<file path="src/rtl/cnt_run_fsm_pkg.sv">
// Shared definitions for the counter run-control FSM: state encoding and
// default run-length width.
package cnt_run_fsm_pkg;

  localparam int CNT_WIDTH_DEF = 7;

  // 2'd3 is unused; the FSM recovers from it to IDLE.
  typedef enum logic [1:0] {
    ST_IDLE = 2'd0,
    ST_RUN  = 2'd1,
    ST_DONE = 2'd2
  } state_t;

endpackage

</file>
<file path="src/rtl/cnt_run_remain.sv">
// Loadable down-counter tracking how many enables are still owed in a run;
// flags the final enable so the FSM can move to DONE on that edge.
module cnt_run_remain
  import cnt_run_fsm_pkg::*;
#(
  parameter int CNT_WIDTH = CNT_WIDTH_DEF
) (
  input  logic                 clk,
  input  logic                 rst_n,
  input  logic                 load,
  input  logic [CNT_WIDTH-1:0] load_val,
  input  logic                 dec,
  output logic                 last
);

  localparam logic [CNT_WIDTH-1:0] ONE  = CNT_WIDTH'(1);
  localparam logic [CNT_WIDTH-1:0] ZERO = '0;

  logic [CNT_WIDTH-1:0] remain_r;

  // Load wins over decrement; the zero guard keeps the count from wrapping.
  always_ff @(posedge clk or negedge rst_n) begin
    if (!rst_n) begin
      remain_r <= ZERO;
    end else if (load) begin
      remain_r <= load_val;
    end else if (dec && (remain_r != ZERO)) begin
      remain_r <= remain_r - ONE;
    end
  end

  assign last = (remain_r == ONE);

endmodule

</file>
<file path="src/rtl/cnt_run_fsm.sv">
// Run-control FSM driving a Counter's en/done: N enabled cycles, stall-aware,
// then a one-cycle done pulse. Optional sticky err_o under CNT_RUN_FSM_ERR_EN.
module cnt_run_fsm
  import cnt_run_fsm_pkg::*;
#(
  parameter int CNT_WIDTH = CNT_WIDTH_DEF
) (
  input  logic                 clk,
  input  logic                 rst_n,
  input  logic                 start_i,
  input  logic [CNT_WIDTH-1:0] num_cnt_i,
  input  logic                 stall_i,
  output logic                 en_o,
  output logic                 done_o,
  output logic                 idle_o
`ifdef CNT_RUN_FSM_ERR_EN
  ,
  output logic                 err_o
`endif
);

  state_t state, state_nxt;
  logic   accept;
  logic   en;
  logic   last;

  always_ff @(posedge clk or negedge rst_n) begin
    if (!rst_n) begin
      state <= ST_IDLE;
    end else begin
      state <= state_nxt;
    end
  end

  always_comb begin
    state_nxt = state;
    en        = 1'b0;
    accept    = 1'b0;
    case (state)
      ST_IDLE: begin
        if (start_i) begin
          accept    = 1'b1;
          state_nxt = (num_cnt_i == '0) ? ST_DONE : ST_RUN;
        end
      end
      ST_RUN: begin
        en = !stall_i;
        if (en && last) begin
          state_nxt = ST_DONE;
        end
      end
      ST_DONE: begin
        state_nxt = ST_IDLE;
      end
      default: begin
        state_nxt = ST_IDLE;
      end
    endcase
  end

  assign en_o   = en;
  assign done_o = (state == ST_DONE);
  assign idle_o = (state == ST_IDLE);

  cnt_run_remain #(
    .CNT_WIDTH(CNT_WIDTH)
  ) u_remain (
    .clk     (clk),
    .rst_n   (rst_n),
    .load    (accept),
    .load_val(num_cnt_i),
    .dec     (en),
    .last    (last)
  );

`ifdef CNT_RUN_FSM_ERR_EN
  // Sticky until the next accepted start; a start while busy never queues.
  logic err_r;

  always_ff @(posedge clk or negedge rst_n) begin
    if (!rst_n) begin
      err_r <= 1'b0;
    end else if (start_i && (state != ST_IDLE)) begin
      err_r <= 1'b1;
    end else if (accept) begin
      err_r <= 1'b0;
    end
  end

  assign err_o = err_r;
`endif

endmodule

</file>
<file path="config.mk">
export PLATFORM = asap7
export DESIGN_NAME = cnt_run_fsm
export DESIGN_NICKNAME = d
export VERILOG_FILES = /design/src/rtl/cnt_run_fsm_pkg.sv /design/src/rtl/cnt_run_remain.sv /design/src/rtl/cnt_run_fsm.sv
export SDC_FILE = /design/constraint.sdc
export NUM_CORES = 1
export LEC_CHECK = 0
export BUFFER_PORTS_ARGS = -buffer_cell BUFx2_ASAP7_75t_R
export CORE_UTILIZATION = 45
export CORNER = TC
export CTS_BUF_LIST = BUFx16f_ASAP7_75t_R
export CTS_CLUSTER_DIAMETER = 30
export DETAILED_ROUTE_END_ITERATION = 10
export PLACE_DENSITY = 0.76
export SYNTH_ARGS = -nofsm -noshare
export SYNTH_HDL_FRONTEND = slang
export SYNTH_SLANG_ARGS = --single-unit
export TNS_END_PERCENT = 30
</file>
<file path="constraint.sdc">
# times in ps, capacitances in fF
create_clock -name clk -period 255 [get_ports clk]
set_input_delay 25.5 -clock clk [delete_from_list [all_inputs] [get_ports clk]]
set_output_delay 25.5 -clock clk [all_outputs]
set_load 2 [all_outputs]
</file>
==> results.md <==
* Final Instance Area at ~12 um2
* Top Ports at 14
* CP Launch Type: flop
* GR Overflow Total at 0
* Inserted Diodes at 0
* Fin worst setup slack at 7.10 ps
* CTS tree: built
* Crit end category: output port
* Placed Instance Area at 11.4 um2
* Largest net degree at the start of global routing at 12
* Drt via density at just under 6
* DP HPWL at 146 um
* CP max stage cell: DFFASRHQNx1
* CTS resizes at 0
* Cells along the critical path: INVx1 > AND3x1 > BUFx2
* Critical path's top delay family: flip-flops
* Top_reg_cell synth: DFFASRHQNx1
* #FFs+latches synth at 9
* Crit path from: state[0]
* YS warnings at 1
* Hold WC Path Type: in2async
* Worst setup path class: reg2out
* Initial DRC Count at 8
* Initial Util at 48.0%
* Arrival @ worst endpoint at around 220 ps
* Drt pass-1 iters at 3
* Stages on worst setup path at 3
* Leak at 9.01 nW
* Pre-CTS setup slack at around 17 ps
* Nets at 104
* Layout fillers at 105
* Root buffer cell: BUFx16f
* Fmax at 4030 MHz
* Fin crit share at about 100%
* FF/Latch Area at between 3 and 4 um2
* Vias at 717
* Utilization after layout at roughly 64%
* Fin Hold WS at between 7 and 8 ps
* Unrepaired setup endpoints after global routing: false
* Worst path bufs/invs at 2
* Max Cap Viol at 0
* Final ANT Viol Nets at 0
* Setup TNS at 0 ps
* Area Growth Syn to Fin at 34.1%
* Max transition margin at 69.6%
* Share of post-route cells with drive strength above 1 at 35.9%
* Clk slew on worst S/H paths at 8 ps
* Routed WL at 188 um
* Slew Limit Fails at 0
* First-pass GRT wire length at approximately 320 um
* Cts bufs inserted at 3
* Core box area at 19.4 um2
* Unique cell type count in the Yosys netlist at 29
* Gpl congestion at 0.483
* FP Rows at 16
* WL per Instance at 1.52 um
* Sequential share of the synthesized area at 36.7%
* CTS sink count at 9
* Max FO, Critical Path at 8
* Final setup fails at 0
* Post-Syn Instances at 67
* Vias in the first global route at 755
* Clock Skew at between 0.8 and 0.9 ps
* CTS H-tree lvls at 1
* Reg2reg start: state[1]
* Fin crit period at 248 ps
* FF-to-FF setup slack at 12 ps
* Longest Clk Path Bufs at 2
* Multi-input gate area at 5.03 um2
* Synth Cell Area at a little over 9 um2
* PortBufs at 13
* Power per cell area at 23000 nW/um2
* Outcome: complete, no violations
* Slowest cell delay on critical path at 82 ps
* Worst reg-to-reg path cell count at 4
* Worst Path Required at 230 ps
* Ys async rst share at 100%
* Die Y at around 6.5 um
* Die ar. at ~43 um2
* Commonest cells after routing, fill and taps aside: BUFx2 (14), INVx1 (10), DFFASRHQNx1 (9), TIEHIx1 (9), OR4x1 (5)
* Hold Fails Final Rpt at 0
* Maximum vdd ir drop at 6340 uV
* GRT Total Usage at 6.13%
* Die extent in x at 6.54 um
* Average size of a mapped cell at 0.139 um2
* DR DRC count at 0
* Clock latency at the later pin of the worst-skew pair at 34 ps
* Commonest non-fill, non-tap cell in the layout: BUFx2
* Worst slew pin tran at 97.2 ps
-- through the flow --
| step | instances | total power, mW |
|---|---|---|
| after global placement | 119 | 0.180 |
| after CTS | 124 | 0.287 |
| final | 124 | 0.286 |
| after detailed placement | 119 | 0.183 |
| after floorplan | 75 | 0.172 |
| after global routing | 124 | 0.295 |
-- flip-flops by register name (all words and copies together), names as in the netlist --
signal / cells
state: 2
u_remain.remain_r: 7
-- cell families (layout without fill, tap and decap cells) --
family,Yosys count,in the layout,synth area share [%]
other cells,1,9,0.471
compound gates,15,15,21.4
flops,9,9,36.7
simple gates,29,29,32.8
buf+inv,13,30,8.63
-- report_power, final --
group          switching, mW  total [mW]  leakage, nW  internal [mW]
registers             0.0289      0.0956         1.62         0.0668
logic                 0.0393      0.0869         5.82         0.0476
clock network         0.0219       0.104         1.56         0.0818
total                 0.0901       0.286         9.01          0.196
-- timing repair --
item                                   in CTS  in global routing
hold buffers                                1                  0
endpoints found under the hold margin       9                  0
setup buffers                               0                  0
setup endpoints to repair                   0                  0
-- cell type report --
class / instances / area share, %
repair buffers: 17 / 10.3
flip-flops and latches: 9 / 27.4
tie cells: 9 / 3.16
inverters: 9 / 3.16
multi-input cells: 44 / 40.4
well taps: 32 / 7.49
clock inverters: 1 / 0.351
clock buffers: 3 / 7.73
-- cells in the mapped netlist, drive strengths merged (2+ instances only) --
cell type	count	area, um2
OA211	3	0.350
NOR2	3	0.262
AO32	2	0.233
INV	9	0.394
NAND2	4	0.408
OAI21	2	0.233
BUF	4	0.408
AND5	2	0.408
AOI21	2	0.233
DFFASRHQN	9	3.41
OR3	3	0.262
AND3	4	0.350
AND2	3	0.262
OR4	6	0.627
-- worst paths after layout --
check                                        to
setup reg to reg           u_remain.remain_r[3]
min in group clk           u_remain.remain_r[2]
hold / removal             u_remain.remain_r[5]
hold reg to reg            u_remain.remain_r[5]
setup / recovery                           en_o
max in group asynchronous  u_remain.remain_r[4]
-- metal layers --
metal  vias to the layer above  GRT usage, %  wire [um]
M7                           -             0          0
M6                           0             0          0
M5                           0          2.87          8
M4                          10          3.00         21
M3                          41          11.7         92
M2                         381          12.6         65
M1                         285             -          -
-- worst reg2reg max path, stage delays in order, from the launching register on --
cell and delay [ps]:
DFFASRHQNx1 79, INVx1 30, OR4x1 52, OR4x1 40, OA211x2 36
(Power assumes the default switching activity.)
